This design was run with a modified .lib file in place of the original IHP SG13G2 PDK's. Gate delays, capacitances and power were changed (see the excerpt below), so these are not the results of the original IHP SG13G2. The PDK's .lef, .gds and wire RC files are unchanged.

$ cat src/rtl/bin2bcd_seq.sv
// Purpose : iterative binary-to-BCD converter (double dabble), one input bit per clock.
// Latency : start accepted at edge k -> done pulses for one cycle after edge k+BIN_W; BIN_W+2 cycles per result.
// Backpressure: none; start is only sampled in IDLE and ignored while busy or done.
//
// Ports:
//   clk   - system clock, rising edge
//   rst   - asynchronous reset, active-high
//   start - conversion request (sampled in IDLE only)
//   bin   - binary operand, captured on the accepting edge
//   busy  - high while bits are being shifted in
//   done  - one-cycle pulse; bcd/ovf hold the new result
//   bcd   - packed BCD result, digit 0 in bcd[3:0]
//   ovf   - value exceeded 10^DIGITS-1; bcd holds the low digits
module bin2bcd_seq #(
   parameter int BIN_W  = 8,
   parameter int DIGITS = 3
) (
   input  logic                  clk,
   input  logic                  rst,
   input  logic                  start,
   input  logic [BIN_W-1:0]      bin,
   output logic                  busy,
   output logic                  done,
   output logic [4*DIGITS-1:0]   bcd,
   output logic                  ovf
);

   localparam int BCD_W = 4 * DIGITS;
   localparam int CNT_W = (BIN_W > 1) ? $clog2(BIN_W) : 1;
   localparam logic [CNT_W-1:0] CNT_LAST = CNT_W'(BIN_W - 1);

   typedef enum logic [1:0] {
      ST_IDLE  = 2'd0,
      ST_SHIFT = 2'd1,
      ST_DONE  = 2'd2
   } state_t;

   state_t             state_q,   state_d;
   logic [BIN_W-1:0]   shreg_q,   shreg_d;
   logic [BCD_W-1:0]   accum_q,   accum_d;
   logic               ovf_int_q, ovf_int_d;
   logic [CNT_W-1:0]   cnt_q,     cnt_d;
   logic [BCD_W-1:0]   bcd_q,     bcd_d;
   logic               ovf_q,     ovf_d;

   logic [BCD_W-1:0]   accum_adj;
   logic [BCD_W-1:0]   accum_shift;
   logic               shift_carry;

   // Add-3 correction on every digit so that the following left shift
   // (multiply by two) carries correctly into the next decimal digit.
   always_comb begin
      accum_adj = accum_q;
      for (int i = 0; i < DIGITS; i++) begin
         if (accum_q[4*i +: 4] >= 4'd5) begin
            accum_adj[4*i +: 4] = accum_q[4*i +: 4] + 4'd3;
         end
      end
   end

   // The bit leaving the top digit is lost; lower digits stay exact because
   // decimal carries only ever propagate upward, so it just flags overflow.
   always_comb begin
      shift_carry = accum_adj[BCD_W-1];
      accum_shift = {accum_adj[BCD_W-2:0], shreg_q[BIN_W-1]};
   end

   always_comb begin
      state_d   = state_q;
      shreg_d   = shreg_q;
      accum_d   = accum_q;
      ovf_int_d = ovf_int_q;
      cnt_d     = cnt_q;
      bcd_d     = bcd_q;
      ovf_d     = ovf_q;
      case (state_q)
         ST_IDLE: begin
            if (start) begin
               shreg_d   = bin;
               accum_d   = '0;
               ovf_int_d = 1'b0;
               cnt_d     = '0;
               state_d   = ST_SHIFT;
            end
         end
         ST_SHIFT: begin
            accum_d   = accum_shift;
            shreg_d   = shreg_q << 1;
            ovf_int_d = ovf_int_q | shift_carry;
            cnt_d     = cnt_q + 1'b1;
            if (cnt_q == CNT_LAST) begin
               bcd_d   = accum_shift;
               ovf_d   = ovf_int_q | shift_carry;
               state_d = ST_DONE;
            end
         end
         ST_DONE: begin
            state_d = ST_IDLE;
         end
         default: begin
            state_d = ST_IDLE;
         end
      endcase
   end

   always_ff @(posedge clk or posedge rst) begin
      if (rst) begin
         state_q   <= ST_IDLE;
         shreg_q   <= '0;
         accum_q   <= '0;
         ovf_int_q <= 1'b0;
         cnt_q     <= '0;
         bcd_q     <= '0;
         ovf_q     <= 1'b0;
      end else begin
         state_q   <= state_d;
         shreg_q   <= shreg_d;
         accum_q   <= accum_d;
         ovf_int_q <= ovf_int_d;
         cnt_q     <= cnt_d;
         bcd_q     <= bcd_d;
         ovf_q     <= ovf_d;
      end
   end

   assign busy = (state_q == ST_SHIFT);
   assign done = (state_q == ST_DONE);
   assign bcd  = bcd_q;
   assign ovf  = ovf_q;

endmodule
$ cat config.mk
export PLATFORM = ihp-sg13g2
export DESIGN_NAME = bin2bcd_seq
export DESIGN_NICKNAME = d
export VERILOG_FILES = /design/src/rtl/bin2bcd_seq.sv
export SDC_FILE = /design/constraint.sdc
export NUM_CORES = 1
export LEC_CHECK = 0
export ABC_AREA = 1
export ABC_CLOCK_PERIOD_IN_PS = 800
export BUFFER_PORTS_ARGS = -buffer_cell sg13g2_buf_4
export CAP_MARGIN = 0
export CORE_ASPECT_RATIO = 1.2
export CORE_UTILIZATION = 35
export CTS_BUF_LIST = sg13g2_buf_4
export DETAILED_ROUTE_END_ITERATION = 10
export LIB_FILES = /design/modified/sg13g2_stdcell_typ_1p20V_25C.lib
export SLEW_MARGIN = 30
export SYNTH_ARGS = -nofsm -noshare
export SYNTH_HDL_FRONTEND = slang
export SYNTH_SLANG_ARGS = --single-unit
export TNS_END_PERCENT = 1
$ cat constraint.sdc
create_clock -name clk -period 0.8 [get_ports clk]
set_input_delay 0.12 -clock clk [delete_from_list [all_inputs] [get_ports clk]]
set_output_delay 0.12 -clock clk [all_outputs]
set_load 0.05 [all_outputs]
$ cat ihp-sg13g2_excerpts/config.mk
# Excerpt of ihp-sg13g2/config.mk
# The design's config.mk overrides what is set with ?=.
export DONT_USE_CELLS += \
sg13g2_lgcp_1 \
sg13g2_sighold \
sg13g2_slgcp_1 \
sg13g2_dfrbp_2
export MIN_ROUTING_LAYER    ?= Metal2
export MAX_ROUTING_LAYER    ?= Metal5
$ cat ihp-sg13g2_excerpts/tech.lef
# Excerpt of ihp-sg13g2/lef/sg13g2_tech.lef
LAYER Metal2
  TYPE ROUTING ;
  DIRECTION VERTICAL ;
  PITCH 0.48 ;
  WIDTH 0.20 ;
END Metal2
LAYER Metal3
  TYPE ROUTING ;
  DIRECTION HORIZONTAL ;
  PITCH 0.42 ;
  WIDTH 0.20 ;
END Metal3
LAYER Metal4
  TYPE ROUTING ;
  DIRECTION VERTICAL ;
  PITCH 0.48 ;
  WIDTH 0.20 ;
END Metal4
LAYER Metal5
  TYPE ROUTING ;
  DIRECTION HORIZONTAL ;
  PITCH 0.42 ;
  WIDTH 0.20 ;
END Metal5
# Excerpt of ihp-sg13g2/lef/sg13g2_stdcell.lef
SITE CoreSite
  CLASS CORE ;
  SIZE 0.48 BY 3.78 ;
END CoreSite
$ cat ihp-sg13g2_excerpts/setRC.tcl
# Excerpt of ihp-sg13g2/setRC.tcl
# Resistance in kohm and capacitance in pF, per um of wire. Final timing uses extracted values instead.
set_layer_rc -layer Metal2 -resistance 2.53519E-03 -capacitance 1.69121E-04
set_layer_rc -layer Metal3 -resistance 1.54329E-03 -capacitance 1.82832E-04
set_layer_rc -layer Metal4 -resistance 6.31424E-04 -capacitance 1.66454E-04
set_layer_rc -layer Metal5 -resistance 6.84051E-04 -capacitance 8.57431E-05
set_wire_rc -signal -resistance 2.07259E-03 -capacitance 1.73072E-04
set_wire_rc -clock -resistance 2.48603E-03 -capacitance 1.44812E-04
$ cat ihp-sg13g2_excerpts/modified/cells.lib
/* modified .lib: these are not the original PDK's values */
/* An excerpt, not the whole library; the values are the modified ones that the flow read. Cells:
   for some kinds of gate, the type with the most instances after synthesis of run 1. It also covers
   part of the worst setup path after layout of run 1. Some of that path's arcs have their delay
   table, with only the index points near the path's slews and loads. Of an arc's conditions, only
   those that set its delay on the path are kept. Further tables are examples, with their first few
   index points only. Everything else is left out. */
/* /design/modified/sg13g2_stdcell_typ_1p20V_25C.lib (modified) */
library (sg13g2_stdcell_typ_1p20V_25C) {
  delay_model : table_lookup;
  capacitive_load_unit (1,pf);
  leakage_power_unit : "1pW";
  time_unit : "1ns";
  voltage_unit : "1V";
  nom_voltage : 1.2;
  power_lut_template (POWER_7x7ds1) {
    variable_1 : input_transition_time;
    variable_2 : total_output_net_capacitance;
  }
  lu_table_template (TIMING_DELAY_7x7ds1) {
    variable_1 : input_net_transition;
    variable_2 : total_output_net_capacitance;
  }
  power_lut_template (passive_POWER_7x1ds1) {
    variable_1 : input_transition_time;
  }
  cell (sg13g2_a21oi_1) {
    area : 9.072;
    cell_leakage_power : 121.346;
    pin (Y) {
      direction : "output";
      function : "!((A1*A2)+B1)";
      timing () {
        related_pin : "A1";
        timing_sense : negative_unate;
        timing_type : combinational;
        cell_rise (TIMING_DELAY_7x7ds1) {
          index_1 ("0.0186, 0.0966, 0.174");
          index_2 ("0.001, 0.0234, 0.039");
          values ( \
            "0.0290843, 0.110796, 0.166616", \
            "0.0450416, 0.13092, 0.187004", \
            "0.0537767, 0.14784, 0.204637" \
          );
        }
      }
    }
    pin (A1) {
      direction : "input";
      capacitance : 0.00310434;
      rise_capacitance : 0.0030755;
      fall_capacitance : 0.00313318;
    }
    pin (A2) {
      direction : "input";
      capacitance : 0.00314097;
      rise_capacitance : 0.00318869;
      fall_capacitance : 0.00309325;
    }
    pin (B1) {
      direction : "input";
      capacitance : 0.00296464;
      rise_capacitance : 0.00303726;
      fall_capacitance : 0.00289202;
    }
  }
  cell (sg13g2_buf_1) {
    area : 7.2576;
    cell_leakage_power : 81.6346;
    pin (X) {
      direction : "output";
      function : "A";
    }
    pin (A) {
      direction : "input";
      capacitance : 0.00314611;
      rise_capacitance : 0.00318689;
      fall_capacitance : 0.00310533;
    }
  }
  cell (sg13g2_buf_2) {
    area : 9.072;
    pin (X) {
      direction : "output";
      function : "A";
      timing () {
        related_pin : "A";
        timing_sense : positive_unate;
        timing_type : combinational;
        cell_fall (TIMING_DELAY_7x7ds1) {
          index_1 ("0.0186, 0.0966, 0.174");
          index_2 ("0.001, 0.0468");
          values ( \
            "0.065321, 0.131148", \
            "0.104142, 0.171359", \
            "0.129665, 0.19892" \
          );
        }
      }
    }
    pin (A) {
      direction : "input";
      capacitance : 0.00364077;
      rise_capacitance : 0.00370157;
      fall_capacitance : 0.00357997;
    }
  }
  cell (sg13g2_buf_4) {
    area : 14.5152;
    pin (X) {
      direction : "output";
      function : "A";
      timing () {
        related_pin : "A";
        timing_sense : positive_unate;
        timing_type : combinational;
        cell_fall (TIMING_DELAY_7x7ds1) {
          index_1 ("0.0186, 0.0966");
          index_2 ("0.001, 0.0936");
          values ( \
            "0.0668157, 0.135511", \
            "0.106834, 0.176609" \
          );
        }
      }
    }
    pin (A) {
      direction : "input";
      capacitance : 0.00514599;
      rise_capacitance : 0.00536429;
      fall_capacitance : 0.0049277;
    }
  }
  cell (sg13g2_dfrbpq_1) {
    area : 48.9888;
    cell_leakage_power : 581.988;
    pin (Q) {
      direction : "output";
      function : "IQ";
    }
    pin (CLK) {
      direction : "input";
      capacitance : 0.00271429;
      rise_capacitance : 0.00290996;
      fall_capacitance : 0.002486;
      internal_power () {
        rise_power (passive_POWER_7x1ds1) {
          index_1 ("0.0186, 0.0966, 0.174");
          values ( \
            "0.00894791, 0.00863501, 0.00865639" \
          );
        }
      }
    }
    pin (D) {
      direction : "input";
      capacitance : 0.00139123;
      rise_capacitance : 0.00138134;
      fall_capacitance : 0.00140113;
    }
    pin (RESET_B) {
      direction : "input";
      capacitance : 0.00498493;
      rise_capacitance : 0.00499466;
      fall_capacitance : 0.00497681;
    }
    ff (IQ,IQN) {
      clear : "RESET_B'";
      clocked_on : "CLK";
      next_state : "D";
    }
  }
  cell (sg13g2_dfrbpq_2) {
    area : 50.8032;
    pin (Q) {
      direction : "output";
      function : "IQ";
      timing () {
        related_pin : "CLK";
        timing_sense : non_unate;
        timing_type : rising_edge;
        cell_fall (TIMING_DELAY_7x7ds1) {
          index_1 ("0.0186, 0.0966");
          index_2 ("0.001, 0.0468");
          values ( \
            "0.140109, 0.192502", \
            "0.171673, 0.224006" \
          );
        }
      }
    }
    pin (CLK) {
      direction : "input";
      capacitance : 0.00272348;
      rise_capacitance : 0.00291949;
      fall_capacitance : 0.0024948;
    }
    pin (D) {
      direction : "input";
      capacitance : 0.00139481;
      rise_capacitance : 0.00138506;
      fall_capacitance : 0.00140458;
    }
    pin (RESET_B) {
      direction : "input";
      capacitance : 0.00502811;
      rise_capacitance : 0.00503826;
      fall_capacitance : 0.00501965;
    }
    ff (IQ,IQN) {
      clear : "RESET_B'";
      clocked_on : "CLK";
      next_state : "D";
    }
  }
  cell (sg13g2_inv_1) {
    area : 5.4432;
    cell_leakage_power : 63.0032;
    pin (Y) {
      direction : "output";
      function : "!(A)";
    }
    pin (A) {
      direction : "input";
      capacitance : 0.00335492;
      rise_capacitance : 0.00341546;
      fall_capacitance : 0.00329438;
    }
  }
  cell (sg13g2_inv_2) {
    area : 7.2576;
    pin (Y) {
      direction : "output";
      function : "!(A)";
      timing () {
        related_pin : "A";
        timing_sense : negative_unate;
        timing_type : combinational;
        cell_rise (TIMING_DELAY_7x7ds1) {
          index_1 ("0.0186, 0.0966");
          index_2 ("0.001, 0.0468, 0.078");
          values ( \
            "0.0105503, 0.0497382, 0.0752539", \
            "0.0198615, 0.0747624, 0.101301" \
          );
        }
      }
    }
    pin (A) {
      direction : "input";
      capacitance : 0.00663961;
      rise_capacitance : 0.00675839;
      fall_capacitance : 0.00652082;
    }
  }
  cell (sg13g2_mux2_2) {
    area : 19.9584;
    cell_leakage_power : 201.04;
    pin (X) {
      direction : "output";
      function : "(!S*A0)+(S*A1)";
      timing () {
        related_pin : "A0";
        timing_sense : positive_unate;
        timing_type : combinational;
        cell_rise (TIMING_DELAY_7x7ds1) {
          index_1 ("0.0186, 0.0966, 0.174");
          index_2 ("0.001, 0.0468, 0.078");
          values ( \
            "0.0657083, 0.122466, 0.154741", \
            "0.093213, 0.150298, 0.182519", \
            "0.113195, 0.171478, 0.203689" \
          );
        }
      }
    }
    pin (A0) {
      direction : "input";
      capacitance : 0.00291068;
      rise_capacitance : 0.00295213;
      fall_capacitance : 0.00286923;
    }
    pin (A1) {
      direction : "input";
      capacitance : 0.00301903;
      rise_capacitance : 0.00306062;
      fall_capacitance : 0.00297744;
    }
    pin (S) {
      direction : "input";
      capacitance : 0.00529429;
      rise_capacitance : 0.00534303;
      fall_capacitance : 0.00524554;
    }
  }
  cell (sg13g2_nand2_1) {
    area : 7.2576;
    cell_leakage_power : 97.4947;
    pin (Y) {
      direction : "output";
      function : "!(A*B)";
      internal_power () {
        related_pin : "B";
        rise_power (POWER_7x7ds1) {
          index_1 ("0.0186, 0.0966");
          index_2 ("0.001, 0.0234");
          values ( \
            "0.00237851, 0.00255841", \
            "0.00219249, 0.00239242" \
          );
        }
      }
    }
    pin (A) {
      direction : "input";
      capacitance : 0.0031168;
      rise_capacitance : 0.00316185;
      fall_capacitance : 0.00307176;
    }
    pin (B) {
      direction : "input";
      capacitance : 0.00321637;
      rise_capacitance : 0.00334371;
      fall_capacitance : 0.00308902;
    }
  }
  cell (sg13g2_nand2_2) {
    area : 10.8864;
    pin (Y) {
      direction : "output";
      function : "!(A*B)";
      timing () {
        related_pin : "B";
        timing_sense : negative_unate;
        timing_type : combinational;
        cell_fall (TIMING_DELAY_7x7ds1) {
          index_1 ("0.0186, 0.0966, 0.174");
          index_2 ("0.001, 0.0468, 0.078");
          values ( \
            "0.0241487, 0.0958932, 0.143767", \
            "0.041296, 0.12251, 0.1709", \
            "0.0509229, 0.145226, 0.195808" \
          );
        }
      }
    }
    pin (A) {
      direction : "input";
      capacitance : 0.00603895;
      rise_capacitance : 0.00613896;
      fall_capacitance : 0.00593895;
    }
    pin (B) {
      direction : "input";
      capacitance : 0.00617018;
      rise_capacitance : 0.00642849;
      fall_capacitance : 0.00591187;
    }
  }
  cell (sg13g2_nand2b_1) {
    area : 9.072;
    pin (Y) {
      direction : "output";
      function : "!(!A_N*B)";
      timing () {
        related_pin : "B";
        timing_sense : negative_unate;
        timing_type : combinational;
        cell_rise (TIMING_DELAY_7x7ds1) {
          index_1 ("0.0186, 0.0966");
          index_2 ("0.001, 0.0234, 0.039");
          values ( \
            "0.0188328, 0.0651508, 0.0964159", \
            "0.0376842, 0.0963562, 0.128398" \
          );
        }
      }
    }
    pin (A_N) {
      direction : "input";
      capacitance : 0.00242155;
      rise_capacitance : 0.00245387;
      fall_capacitance : 0.00238924;
    }
    pin (B) {
      direction : "input";
      capacitance : 0.0032674;
      rise_capacitance : 0.00339521;
      fall_capacitance : 0.0031396;
    }
  }
  cell (sg13g2_nor2_1) {
    area : 7.2576;
    cell_leakage_power : 114.434;
    pin (Y) {
      direction : "output";
      function : "!(A+B)";
      timing () {
        related_pin : "A";
        timing_sense : negative_unate;
        timing_type : combinational;
        cell_rise (TIMING_DELAY_7x7ds1) {
          index_1 ("0.0186, 0.0966, 0.174");
          index_2 ("0.001, 0.0234");
          values ( \
            "0.04027, 0.166", \
            "0.0629862, 0.195878", \
            "0.0753293, 0.221948" \
          );
        }
      }
    }
    pin (A) {
      direction : "input";
      capacitance : 0.00307109;
      rise_capacitance : 0.0030423;
      fall_capacitance : 0.00309987;
    }
    pin (B) {
      direction : "input";
      capacitance : 0.00294825;
      rise_capacitance : 0.0030227;
      fall_capacitance : 0.00287379;
    }
  }
  cell (sg13g2_o21ai_1) {
    area : 9.072;
    cell_leakage_power : 131.706;
    pin (Y) {
      direction : "output";
      function : "!((A1+A2)*B1)";
      timing () {
        related_pin : "B1";
        timing_sense : negative_unate;
        timing_type : combinational;
        when : "(!A1 * A2)";
        cell_fall (TIMING_DELAY_7x7ds1) {
          index_1 ("0.0186, 0.0966");
          index_2 ("0.001, 0.0234");
          values ( \
            "0.0195408, 0.0802694", \
            "0.032844, 0.105539" \
          );
        }
      }
      internal_power () {
        related_pin : "B1";
        rise_power (POWER_7x7ds1) {
          index_1 ("0.0186, 0.0966");
          index_2 ("0.001, 0.0234, 0.039");
          values ( \
            "0.00184697, 0.00240706, 0.00239875", \
            "0.00167971, 0.00214965, 0.00219215" \
          );
        }
      }
    }
    pin (A1) {
      direction : "input";
      capacitance : 0.0034727;
      rise_capacitance : 0.00356811;
      fall_capacitance : 0.00337729;
    }
    pin (A2) {
      direction : "input";
      capacitance : 0.00344082;
      rise_capacitance : 0.00363337;
      fall_capacitance : 0.00324827;
    }
    pin (B1) {
      direction : "input";
      capacitance : 0.00330592;
      rise_capacitance : 0.00339861;
      fall_capacitance : 0.00321323;
    }
  }
}
The following results are with the modified .lib, not the original.
[Word level (Yosys, flattened, before mapping)]
Index checks and enable logic that the tools add are counted.
Cells by class
  equality and inequality tests: 5
  add/subtract/negate cells: 4
  bitwise gates (word level): 1
  magnitude comparators: 3
  reductions and logical operators: 5
  muxes and demuxes: 14
Operators with widths (count)
  $pmux W12 S2: 1
  $pmux W8 S2: 1
  $add A4 B2 Y4 const B: 3
  $ge A4 B3 Y1 const B: 3
  $mux W12: 1
  $mux W4: 3
  $mux W8: 1
  $pmux W3 S2: 1
  $reduce_and A2 Y1: 3
  $mux W2: 2
  $pmux W2 S2: 1
  $add A3 B1 Y3 const B: 1
  $eq A3 B3 Y1 const B: 1
  $mux W3: 1
  $eq A2 B1 Y1 const B: 1
  $eq A2 B2 Y1 const B: 1
  $logic_not A2 Y1: 1
  $ne A2 B1 Y1 const B: 1
  $ne A2 B2 Y1 const B: 1
  $pmux W1 S2: 1
  $reduce_bool A2 Y1: 1
  $mux W1: 1
  $or A1 B1 Y1: 1
Word-level totals
  word-level logic and storage cells: 39
  bits in registers: 39
  output and inout bits: 15
  input port bits: 11

[Logic depth before layout (Yosys ltp)]
Gate-level depths: netlist of run 1.
  word-level depth: 4
  mapped depth: 7

[Least setup slack after synthesis of run 1]
No wires, ideal clock.
  path type: flip-flop to flip-flop
  start point: register cnt_q[0]
  end point: register bcd_q[1] (netlist: bcd[1])
  period minus slack after synthesis: 705 ps
  library setup time: 98 ps
  path slack: 95 ps
  buffers on the path: 1
  arrival: 607 ps
  stages on the path, launching flop included: 8
  cells stage by stage: dfrbpq_1 nand2_2 inv_2 nand2_2 nor2_2 buf_8 nor2_2 a21oi_2
On the way
  longest elaborated chain between the ends: 2
Ends and longest elaborated chain
  start: declaration: line 42  | logic [CNT_W-1:0] cnt_q, cnt_d;
  start signal: assignment: line 120  | cnt_q <= cnt_d;
  $eq A3 B3 Y1: line 91  | if (cnt_q == CNT_LAST) begin
  $reduce_and A2 Y1 (no source line)
  end signal: assignment: line 113  | bcd_q <= '0;
  end signal: assignment: line 121  | bcd_q <= bcd_d;
  end: declaration: line 43  | logic [BCD_W-1:0] bcd_q, bcd_d;
Every way passes these cells.
A chain may end at the register's enable or synchronous reset.

[Worst setup path in the final report of run 1]
  start point: register state_q[1]
  end point: register shreg_q[6]
On the way
  longest elaborated chain between the ends: 3
  elaborated cells on any way between the ends: 6
Ends and longest elaborated chain
  start: declaration: line 38  | state_t state_q, state_d;
  start signal: assignment: line 116  | state_q <= state_d;
  $eq A2 B1 Y1 or $logic_not A2 Y1 (tied branches): line 76  | case (state_q)
  $reduce_bool A2 Y1 (no source line) or $ne A2 B2 Y1 (tied branches)
  $reduce_and A2 Y1 (no source line)
  end signal: assignment: line 117  | shreg_q <= shreg_d;
  end: declaration: line 39  | logic [BIN_W-1:0] shreg_q, shreg_d;
Several ways; a longest one is shown, not always the timed one.

[Use of the excerpt's cells after synthesis of run 1]
Instances and area
  o21ai_1: count 41, area 372.0 sq um
  dfrbpq_1: count 39, area 1910.6 sq um
  nand2_1: count 39, area 283.0 sq um
  inv_1: count 28, area 152.4 sq um
  a21oi_1: count 15, area 136.1 sq um
  nand2b_1: count 7, area 63.5 sq um
  nor2_1: count 7, area 50.8 sq um
  nand2_2: count 3, area 32.7 sq um
  buf_1: count 3, area 21.8 sq um
  buf_4: count 2, area 29.0 sq um
  inv_2: count 2, area 14.5 sq um
  mux2_2: count 1, area 20.0 sq um
  buf_2: count 1, area 9.1 sq um
  types not in the excerpt (4): count 17, area 192.3 sq um
  all cells: count 205, area 3287.7 sq um

[Cell delays on the worst setup path of the routed design of run 1]
Extracted parasitics: loads include the wires, and delays are computed at the effective capacitance, not at the whole load.
Launch
  path type: flip-flop to flip-flop
  launch clock arrival: 0.2592 ns
Arc by arc
  dfrbpq_2: arc CLK to Q, edge in and out rise to fall, input wire delay 0.0000 ns, input transition 0.0443 ns, fanout 2, output load 0.0123 pF, cell delay 0.1634 ns, output arrival 0.4226 ns
  inv_2: arc A to Y, edge in and out fall to rise, input wire delay 0.0002 ns, input transition 0.0270 ns, fanout 3, output load 0.0148 pF, cell delay 0.0238 ns, output arrival 0.4466 ns
  nand2_2: arc B to Y, edge in and out rise to fall, input wire delay 0.0001 ns, input transition 0.0220 ns, fanout 4, output load 0.0318 pF, cell delay 0.0731 ns, output arrival 0.5198 ns
  buf_2: arc A to X, edge in and out fall to fall, input wire delay 0.0001 ns, input transition 0.0761 ns, fanout 2, output load 0.0202 pF, cell delay 0.1218 ns, output arrival 0.6418 ns
  buf_8: arc A to X, edge in and out fall to fall, input wire delay 0.0003 ns, input transition 0.0470 ns, fanout 8, output load 0.0343 pF, cell delay 0.0944 ns, output arrival 0.7364 ns
  buf_4: arc A to X, edge in and out fall to fall, input wire delay 0.0005 ns, input transition 0.0304 ns, fanout 7, output load 0.0280 pF, cell delay 0.0929 ns, output arrival 0.8298 ns
  nand2b_1: arc B to Y, edge in and out fall to rise, input wire delay 0.0002 ns, input transition 0.0376 ns, fanout 1, output load 0.0046 pF, cell delay 0.0313 ns, output arrival 0.8613 ns
  o21ai_1: arc B1 to Y, edge in and out rise to fall, input wire delay 0.0000 ns, input transition 0.0257 ns, fanout 1, output load 0.0038 pF, cell delay 0.0286 ns, output arrival 0.8899 ns
  o21ai_1: arc A2 to Y, edge in and out fall to rise, input wire delay 0.0000 ns, input transition 0.0280 ns, fanout 1, output load 0.0022 pF, cell delay 0.0451 ns, output arrival 0.9350 ns
End of the path
  arrival: 0.9351 ns
  required time: 0.9579 ns
  path slack: 0.0228 ns

The following results are with the modified .lib, not the original.
==> impl_metrics.env, run 1 <==
export IMPL_grt_setup_unrepaired="yes"
export IMPL_ios=26
export IMPL_reg2reg_to="shreg_q[6]"
export IMPL_min_from="start"
export IMPL_yosysMostFrequentCell="o21ai_1"
export IMPL_critPathArrivalTime_ps=940
export IMPL_fin_skew_ps=5.04
export IMPL_critical_path_startpoint_type="flop"
export IMPL_nWellTaps=0
export IMPL_synth_warnings=1
export IMPL_portBuffers=25
export IMPL_antenna_found_initial=0
export IMPL_critPathRequiredTime_ps=960
export IMPL_crit_type="flop to flop"
export IMPL_drc=0
export IMPL_nets=273
export IMPL_ys_seq_area_share_pct=58.1
export IMPL_powerDensity_mw_per_mm2=1830
export IMPL_dieArea_mm2=0.0174
export IMPL_synth_top_area_share_pct=58.1
export IMPL_cap_violations=0
export IMPL_power_internal_mw=4.81
export IMPL_fp_dieH_um=141
export IMPL_cts_sinks=39
export IMPL_via_per_inst=5.56
export IMPL_wl_per_cell_um=20.1
export IMPL_cts_root_buf="buf_4"
export IMPL_grt_usage_pct=4.61
export IMPL_ir_drop_mv=17.5
export IMPL_r2r_start="state_q[1]"
export IMPL_hold_violations=0
export IMPL_yosys_top_cells_area="dfrbpq_1 58%, o21ai_1 11%, nand2_1 8.6%"
export IMPL_ys_types=17
export IMPL_vias=1451
export IMPL_critPathMaxFanout=8
export IMPL_finalWirelength_um=5240
export IMPL_synth_main_ff_cell="dfrbpq_1"
export IMPL_grt_pass1_wl_um=8790
export IMPL_p_switching_mw=2.61
export IMPL_chipWidth_um=123
export IMPL_power_mw=7.42
export IMPL_hp_class="input port to flop"
export IMPL_r2r_slack_ps=20
export IMPL_dr_pass1_iters=4
export IMPL_synth_top_area_cell="dfrbpq_1"
export IMPL_multiInputGateArea_mm2=0.00113
export IMPL_syn_avg_cell_area_um2=16.0
export IMPL_p_seq_share_pct=47.5
export IMPL_gp_congestion=0.468
export IMPL_synth_seq_cells=39
export IMPL_p_comb_share_pct=41.2
export IMPL_drive_above_1_share_pct=24.9
export IMPL_status="complete, no violations"
export IMPL_setup_violations_final=0
export IMPL_grt_max_degree=9
export IMPL_cts_tree="built"
export IMPL_max_freq_mhz=1290
export IMPL_clock_power_share_pct=11.3
export IMPL_drv_fanout=0
export IMPL_cts_max_level=3
export IMPL_start_util_pct=36.7
export IMPL_synth_common_cells="41 x o21ai_1, 39 x dfrbpq_1, 39 x nand2_1"
export IMPL_ff_latch_area_mm2=0.00191
export IMPL_diodes=0
export IMPL_r2r_worst_path_cells=8
export IMPL_syn_to_final_growth_pct=23.5
export IMPL_place_inst=243
export IMPL_slew_headroom_pct=91.1
export IMPL_drt_iter0_drc=73
export IMPL_swShare_pct=35.1
export IMPL_whs_path_depth=3
export IMPL_leakage_nw=265
export IMPL_period_needed_ps=777
export IMPL_syn_inst=205
export IMPL_grt_ovfl_total=0
export IMPL_dp_hpwl_um=3970
export IMPL_rows=27
export IMPL_min_to="shreg_q[0]"
export IMPL_period_share_pct=97.1
export IMPL_numCtsBuffers=9
export IMPL_layout_cells_non_filler=261
export IMPL_grt_pass1_vias=1524
export IMPL_clk_path_buf_depth=2
export IMPL_slew_violations=0
export IMPL_synth_nets=216
export IMPL_antenna_left=0
export IMPL_path_clk_slew_ps=40
export IMPL_clk_latency_ps=260
export IMPL_fillCellCount=557
export IMPL_cp_end_kind="flop"
export IMPL_synth_cell_area_mm2=0.00329
export IMPL_worst_slew_pin_slew_ps=223
export IMPL_fp_coreArea_mm2=0.00896
## layer usage
layer	wire [um]	global-route usage (%)	vias to the layer above
Metal1	-	-	801
Metal2	2830	11.7	622
Metal3	2280	7.34	28
Metal4	133	0	0
Metal5	0	0	-
## registers in the layout, summed over array words and instances (netlist names)
name / flops
bcd: 12
state_q: 2
ovf: 1
cnt_q: 3
accum_q: 12
ovf_int_q: 1
shreg_q: 8
## final cells by class
class	count	area share, %
Multi-Input combinational cell	129	27.7
Inverter	30	4.29
Clock inverter	1	0.134
Clock buffer	9	3.22
Timing Repair Buffer	53	17.5
Sequential cell	39	47.1
## how the worst max path moves through the flow
stage	startpoint	end	slack [ps]	cells past startpoint
6_report	state_q[1]	shreg_q[6]	20	8
5_1_grt	state_q[1]	shreg_q[7]	-40	8
4_1_cts	state_q[1]	busy	-0.1	4
3_5_place_dp	start	ovf_int_q	30	5
3_3_place_gp	state_q[1]	bcd[11]	40	5
2_1_floorplan	cnt_q[0]	bcd[1]	100	7
## through the flow
step | instance area, um2 | hold WS (ps) | setup WS (ps) | util [%] | TNS (ps)
2_1_floorplan | 3290 | 193 | 95.3 | - | 0
3_3_place_gp | 3790 | 219 | 43.6 | 42.3 | 0
3_5_place_dp | 3790 | 223 | 27.1 | 42.3 | 0
4_1_cts | 4010 | 11.1 | -0.110 | 44.7 | -0.110
5_1_grt | 4060 | 5.69 | -38.3 | 45.3 | -148
6_report | 4060 | 24.2 | 22.8 | 45.3 | 0
## power by group through the flow
stage | clock, mW | combinational (mW) | sequential, mW
2_1_floorplan | 0 | 1.56 | 3.92
3_3_place_gp | 0 | 2.81 | 3.54
3_5_place_dp | 0 | 2.86 | 3.54
4_1_cts | 0.872 | 3.03 | 3.53
5_1_grt | 0.951 | 3.39 | 3.60
6_report | 0.840 | 3.06 | 3.52
## repair_timing
action / in CTS / in global routing
hold endpoints to repair: 1 / 0
hold buffers: 1 / 0
setup buffers: 2 / 5
pin swaps: 1 / 1
gates cloned: 0 / 0
gates resized for setup: 8 / 3
setup endpoints to repair: 1 / 11
## worst max-delay path, stage by stage (launching register included)
cell and delay, ps:
dfrbpq_2 160, inv_2 20, nand2_2 70, buf_2 120, buf_8 90, buf_4 90, nand2b_1 30, o21ai_1 30
o21ai_1 50
## cells by family after synthesis
family,synth area share [%]
simple gates,16.9
compound gates,16.8
flops,58.1
mux,0.607
buf+inv,7.62
## cells in the final DEF, fill, tap and decap left out, types with 2 or more instances in the layout
| cell | instances |
|---|---|
| nor2_1 | 7 |
| nand2b_1 | 7 |
| buf_2 | 8 |
| a21oi_1 | 15 |
| nand2_1 | 39 |
| dfrbpq_2 | 2 |
| inv_1 | 27 |
| nand2_2 | 3 |
| inv_2 | 3 |
| buf_1 | 13 |
| a21oi_2 | 3 |
| buf_4 | 34 |
| buf_8 | 5 |
| nor2_2 | 4 |
| dfrbpq_1 | 37 |
| o21ai_1 | 41 |
| nand3_1 | 9 |
Note: power is estimated with default switching activity, not from simulation.
==> run 2: changes to the inputs <==
--- a/config.mk
+++ b/config.mk
@@ -8,8 +8,7 @@
 export ABC_AREA = 1
 export ABC_CLOCK_PERIOD_IN_PS = 800
 export BUFFER_PORTS_ARGS = -buffer_cell sg13g2_buf_4
-export CAP_MARGIN = 0
-export CORE_ASPECT_RATIO = 1.2
+export CORE_ASPECT_RATIO = 0.75
 export CORE_UTILIZATION = 35
 export CTS_BUF_LIST = sg13g2_buf_4
 export DETAILED_ROUTE_END_ITERATION = 10
The following results are with the modified .lib, not the original.
==> impl_metrics.env, run 2 (same netlist as run 1, synthesis figures left out) <==
export IMPL_status="complete, no violations"
export IMPL_rows=21
export IMPL_grt_max_degree=9
export IMPL_antenna_left=0
export IMPL_tns_ps=0
export IMPL_swShare_pct=35.6
export IMPL_cts_tree="built"
export IMPL_critPathRequiredTime_ps=960
export IMPL_nWellTaps=0
export IMPL_fp_coreArea_mm2=0.00884
export IMPL_cts_sinks=39
export IMPL_portBuffers=25
export IMPL_ir_drop_mv=26.3
export IMPL_highest_layer="Metal4"
export IMPL_fp_dieH_um=119
export IMPL_r2r_slack_ps=30
export IMPL_critical_path_startpoint_type="flop"
export IMPL_r2r_start="state_q[1]"
export IMPL_p_seq_share_pct=47.5
export IMPL_clk_latency_ps=260
export IMPL_place_inst=245
export IMPL_grt_ovfl_total=0
export IMPL_reg2reg_to="shreg_q[4]"
export IMPL_grt_pass1_wl_um=9140
export IMPL_grt_usage_pct=4.57
export IMPL_period_share_pct=96.7
export IMPL_syn_to_final_growth_pct=22.9
export IMPL_cts_max_level=3
export IMPL_gp_congestion=0.464
export IMPL_via_per_inst=5.58
export IMPL_drive_above_1_share_pct=23.5
export IMPL_powerDensity_mw_per_mm2=1830
export IMPL_slew_headroom_pct=90.7
export IMPL_mostFrequentLayoutCell="o21ai_1"
export IMPL_vias=1451
export IMPL_cap_violations=0
export IMPL_setup_violations_final=0
export IMPL_clock_power_share_pct=11.6
export IMPL_ios=26
export IMPL_fin_skew_ps=4.38
export IMPL_final_cell_mix="41 x o21ai_1, 39 x nand2_1, 38 x dfrbpq_1"
export IMPL_clk_path_buf_depth=2
export IMPL_power_internal_mw=4.76
export IMPL_min_from="start"
export IMPL_nets=272
export IMPL_metal3_length_um=2670
export IMPL_layout_cells_non_filler=260
export IMPL_critPathArrivalTime_ps=930
export IMPL_dp_hpwl_um=4080
export IMPL_metal4_length_um=5
export IMPL_worst_slew_pin_slew_ps=232
export IMPL_grt_pass1_vias=1539
export IMPL_p_switching_mw=2.63
export IMPL_dr_pass1_iters=4
export IMPL_cp_end_kind="flop"
export IMPL_diodes=0
export IMPL_start_util_pct=37.2
export IMPL_r2r_worst_path_cells=7
export IMPL_wl_per_cell_um=20.6
export IMPL_antenna_found_initial=0
export IMPL_cts_root_buf="buf_4"
export IMPL_hp_class="input port to flop"
export IMPL_leakage_nw=263
export IMPL_period_needed_ps=774
export IMPL_drt_iter0_drc=54
export IMPL_metal2_length_um=2690
export IMPL_chipWidth_um=147
export IMPL_drv_fanout=0
export IMPL_finalWirelength_um=5370
export IMPL_grt_setup_unrepaired="yes"
export IMPL_numCtsBuffers=9
export IMPL_critPathMaxFanout=8
export IMPL_path_clk_slew_ps=40
export IMPL_p_comb_share_pct=40.9
export IMPL_hold_ws_ps=20.5
export IMPL_min_to="state_q[0]"
export IMPL_hold_violations=0
export IMPL_whs_path_depth=3
export IMPL_max_freq_mhz=1290
export IMPL_drc=0
export IMPL_dieArea_mm2=0.0175
export IMPL_crit_type="flop to flop"
export IMPL_slew_violations=0
## run 2: changes by cell type in the layout (fill, tap and decap cells not counted)
cell	change
inv_2	-2
dfrbpq_1	+1
inv_1	+2
buf_4	-1
dfrbpq_2	-1
## run 2: power groups by stage
| stage | registers, mW | logic, mW | clock network [mW] |
|---|---|---|---|
| global route | 3.58 | 3.33 | 0.971 |
| detailed placement | 3.53 | 2.86 | 0 |
| floorplan | 3.92 | 1.56 | 0 |
| global placement | 3.53 | 2.82 | 0 |
| CTS | 3.51 | 3.02 | 0.886 |
| finish | 3.51 | 3.02 | 0.860 |
## run 2: layer usage
metal / GRT usage (%) / vias up
Metal1: - / 803
Metal2: 10.6 / 646
Metal3: 8.03 / 2
Metal4: 0 / 0
Metal5: 0 / -
## run 2: layout make-up
type / count / area, um2
Clock buffer: 9 / 131
Fill cell: 530 / 4800
Clock inverter: 1 / 5.44
Sequential cell: 39 / 1910
Inverter: 30 / 171
Timing Repair Buffer: 52 / 695
Multi-Input combinational cell: 129 / 1130
## run 2: how the worst max path moves through the flow
stage / cells past startpoint / to / from
5_1_grt: 7 / shreg_q[7] / state_q[1]
4_1_cts: 4 / busy / state_q[1]
2_1_floorplan: 7 / bcd[1] / cnt_q[0]
3_3_place_gp: 5 / bcd[11] / state_q[1]
3_5_place_dp: 5 / bcd[11] / state_q[1]
6_report: 7 / shreg_q[4] / state_q[1]
## run 2: what timing repair did
action | 4_1_cts | 5_1_grt
hold endpoints to repair | 1 | 0
setup buffers | 4 | 0
setup endpoints to repair | 2 | 25
gates resized for setup | 4 | 6
hold buffers | 1 | 0
## run 2: critical path: stages (launching register included)
cell and delay, ps:
dfrbpq_1 160, inv_1 40, nand2_2 80, buf_1 110, buf_1 150, nand2b_1 50
o21ai_1 40, o21ai_1 60
## run 2: stage by stage
| step | instance area [um2] | util, % | power [mW] | setup WS, ps |
|---|---|---|---|---|
| global placement | 3800 | 43.0 | 6.35 | 4.24 |
| detailed placement | 3800 | 43.0 | 6.39 | 5.78 |
| CTS | 4020 | 45.5 | 7.42 | 15.5 |
| floorplan | 3290 | - | 5.48 | 95.3 |
| finish | 4040 | 45.7 | 7.38 | 26.3 |
| global route | 4040 | 45.7 | 7.88 | -35.8 |
==> run 3: changes to the inputs <==
--- a/config.mk
+++ b/config.mk
@@ -9,7 +9,7 @@
 export ABC_CLOCK_PERIOD_IN_PS = 800
 export BUFFER_PORTS_ARGS = -buffer_cell sg13g2_buf_4
 export CORE_ASPECT_RATIO = 0.75
-export CORE_UTILIZATION = 35
+export CORE_UTILIZATION = 33
 export CTS_BUF_LIST = sg13g2_buf_4
 export DETAILED_ROUTE_END_ITERATION = 10
 export LIB_FILES = /design/modified/sg13g2_stdcell_typ_1p20V_25C.lib
The following results are with the modified .lib, not the original.
==> impl_metrics.env, run 3 (same netlist as run 1, synthesis figures left out) <==
export IMPL_place_inst=240
export IMPL_p_comb_share_pct=40.9
export IMPL_worst_slew_pin_slew_ps=180
export IMPL_fp_dieH_um=121
export IMPL_path_clk_slew_ps=40
export IMPL_grt_pass1_vias=1566
export IMPL_status="complete, no violations"
export IMPL_cp_end_kind="flop"
export IMPL_cap_violations=0
export IMPL_clk_latency_ps=270
export IMPL_chipWidth_um=150
export IMPL_drt_iter0_drc=65
export IMPL_utilization_pct=41.5
export IMPL_start_util_pct=34.5
export IMPL_critPathMaxFanout=4
export IMPL_power_internal_mw=4.77
export IMPL_grt_max_degree=9
export IMPL_mostFrequentLayoutCell="o21ai_1"
export IMPL_dr_pass1_iters=4
export IMPL_clk_path_buf_depth=2
export IMPL_setup_slack_ps=4.76
export IMPL_dp_hpwl_um=4270
export IMPL_layout_cells_non_filler=253
export IMPL_power_mw=7.43
export IMPL_critPathRequiredTime_ps=970
export IMPL_nWellTaps=0
export IMPL_grt_ovfl_total=0
export IMPL_ir_drop_mv=25.0
export IMPL_finalWirelength_um=5670
export IMPL_fin_skew_ps=7.01
export IMPL_max_freq_mhz=1260
export IMPL_slew_headroom_pct=92.8
export IMPL_rows=22
export IMPL_tns_ps=0
export IMPL_drive_above_1_share_pct=24.1
export IMPL_grt_setup_unrepaired="yes"
export IMPL_antenna_found_initial=0
export IMPL_grt_usage_pct=4.70
export IMPL_cts_tree="built"
export IMPL_setup_violations_final=0
export IMPL_via_per_inst=5.70
export IMPL_numCtsBuffers=9
export IMPL_nets=265
export IMPL_p_seq_share_pct=47.4
export IMPL_gp_congestion=0.478
export IMPL_period_share_pct=99.4
export IMPL_syn_to_final_growth_pct=20.5
export IMPL_p_switching_mw=2.66
export IMPL_diodes=0
export IMPL_crit_type="flop to flop"
export IMPL_clock_power_share_pct=11.8
export IMPL_final_cell_mix="41 x o21ai_1, 39 x nand2_1, 37 x dfrbpq_1"
export IMPL_grt_pass1_wl_um=9350
export IMPL_leakage_nw=296
export IMPL_wl_per_cell_um=22.4
export IMPL_fp_coreArea_mm2=0.00954
export IMPL_drc=0
export IMPL_antenna_left=0
export IMPL_cts_root_buf="buf_4"
export IMPL_powerDensity_mw_per_mm2=1870
export IMPL_portBuffers=25
export IMPL_critical_path_startpoint_type="flop"
export IMPL_swShare_pct=35.8
export IMPL_hp_class="input port to flop"
export IMPL_cts_sinks=39
export IMPL_vias=1441
export IMPL_dieArea_mm2=0.0182
export IMPL_hold_violations=0
export IMPL_dpl_worst_slack_ps=58.9
export IMPL_slew_violations=0
export IMPL_period_needed_ps=795
export IMPL_cts_max_level=3
export IMPL_fillCellCount=599
export IMPL_drv_fanout=0
export IMPL_critPathArrivalTime_ps=960
export IMPL_ios=26
## run 3: worst paths after layout
kind / start / end / slack, ps / depth (start not counted)
setup / recovery: state_q[1] / bcd[11] / 5 / 6
hold / removal: start / state_q[0] / 20 / 3
setup reg to reg: state_q[1] / bcd[11] / 5 / 6
hold reg to reg: shreg_q[3] / shreg_q[3] / 230 / 2
max in group asynchronous: rst / ovf_int_q / 470 / 3
min in group asynchronous: rst / shreg_q[4] / 110 / 2
## run 3: final cells by class
type	count	area (um2)	area share [%]
clock buffers	9	131	3.30
clock inverters	1	5.44	0.137
inverters	30	172	4.35
multi-input cells	129	1130	28.4
flip-flops and latches	39	1910	48.3
repair buffers	45	613	15.5
## run 3: through the flow
stage	hold slack (ps)	cell area, um2
6_report	21.6	3960
3_5_place_dp	220	3740
5_1_grt	2.84	3960
4_1_cts	14.7	3980
3_3_place_gp	219	3740
2_1_floorplan	193	3290
## run 3: power by group through the flow
stage               Clock [mW]  Sequential (mW)  Combinational [mW]
floorplan                    0             3.92                1.56
global placement             0             3.54                2.87
detailed placement           0             3.55                2.90
CTS                      0.892             3.53                3.14
global route             0.982             3.59                3.37
finish                   0.875             3.52                3.03
## run 3: per-layer routing
metal / GRT usage, % / wire length, um / part of all wire, % / up-vias
Metal5: 0 / 0 / 0 / -
Metal4: 0 / 93 / 1.6 / 0
Metal3: 8.23 / 2740 / 48 / 25
Metal2: 10.9 / 2840 / 50 / 623
Metal1: - / - / - / 793
## run 3: repair_timing
| item | 4_1_cts | 5_1_grt |
|---|---|---|
| pin swaps | 1 | 0 |
| endpoints found under the setup margin | 1 | 13 |
| hold endpoints to repair | 1 | 0 |
| setup buffers | 3 | 0 |
| hold buffers | 1 | 0 |
| gates resized for setup | 7 | 4 |
## run 3: critical path, cell delays in order (launching register included)
cell and delay [ps]:
dfrbpq_2 160, inv_2 20, nand2_2 60, buf_8 100, nor2_2 90, buf_2 130, mux2_2 130
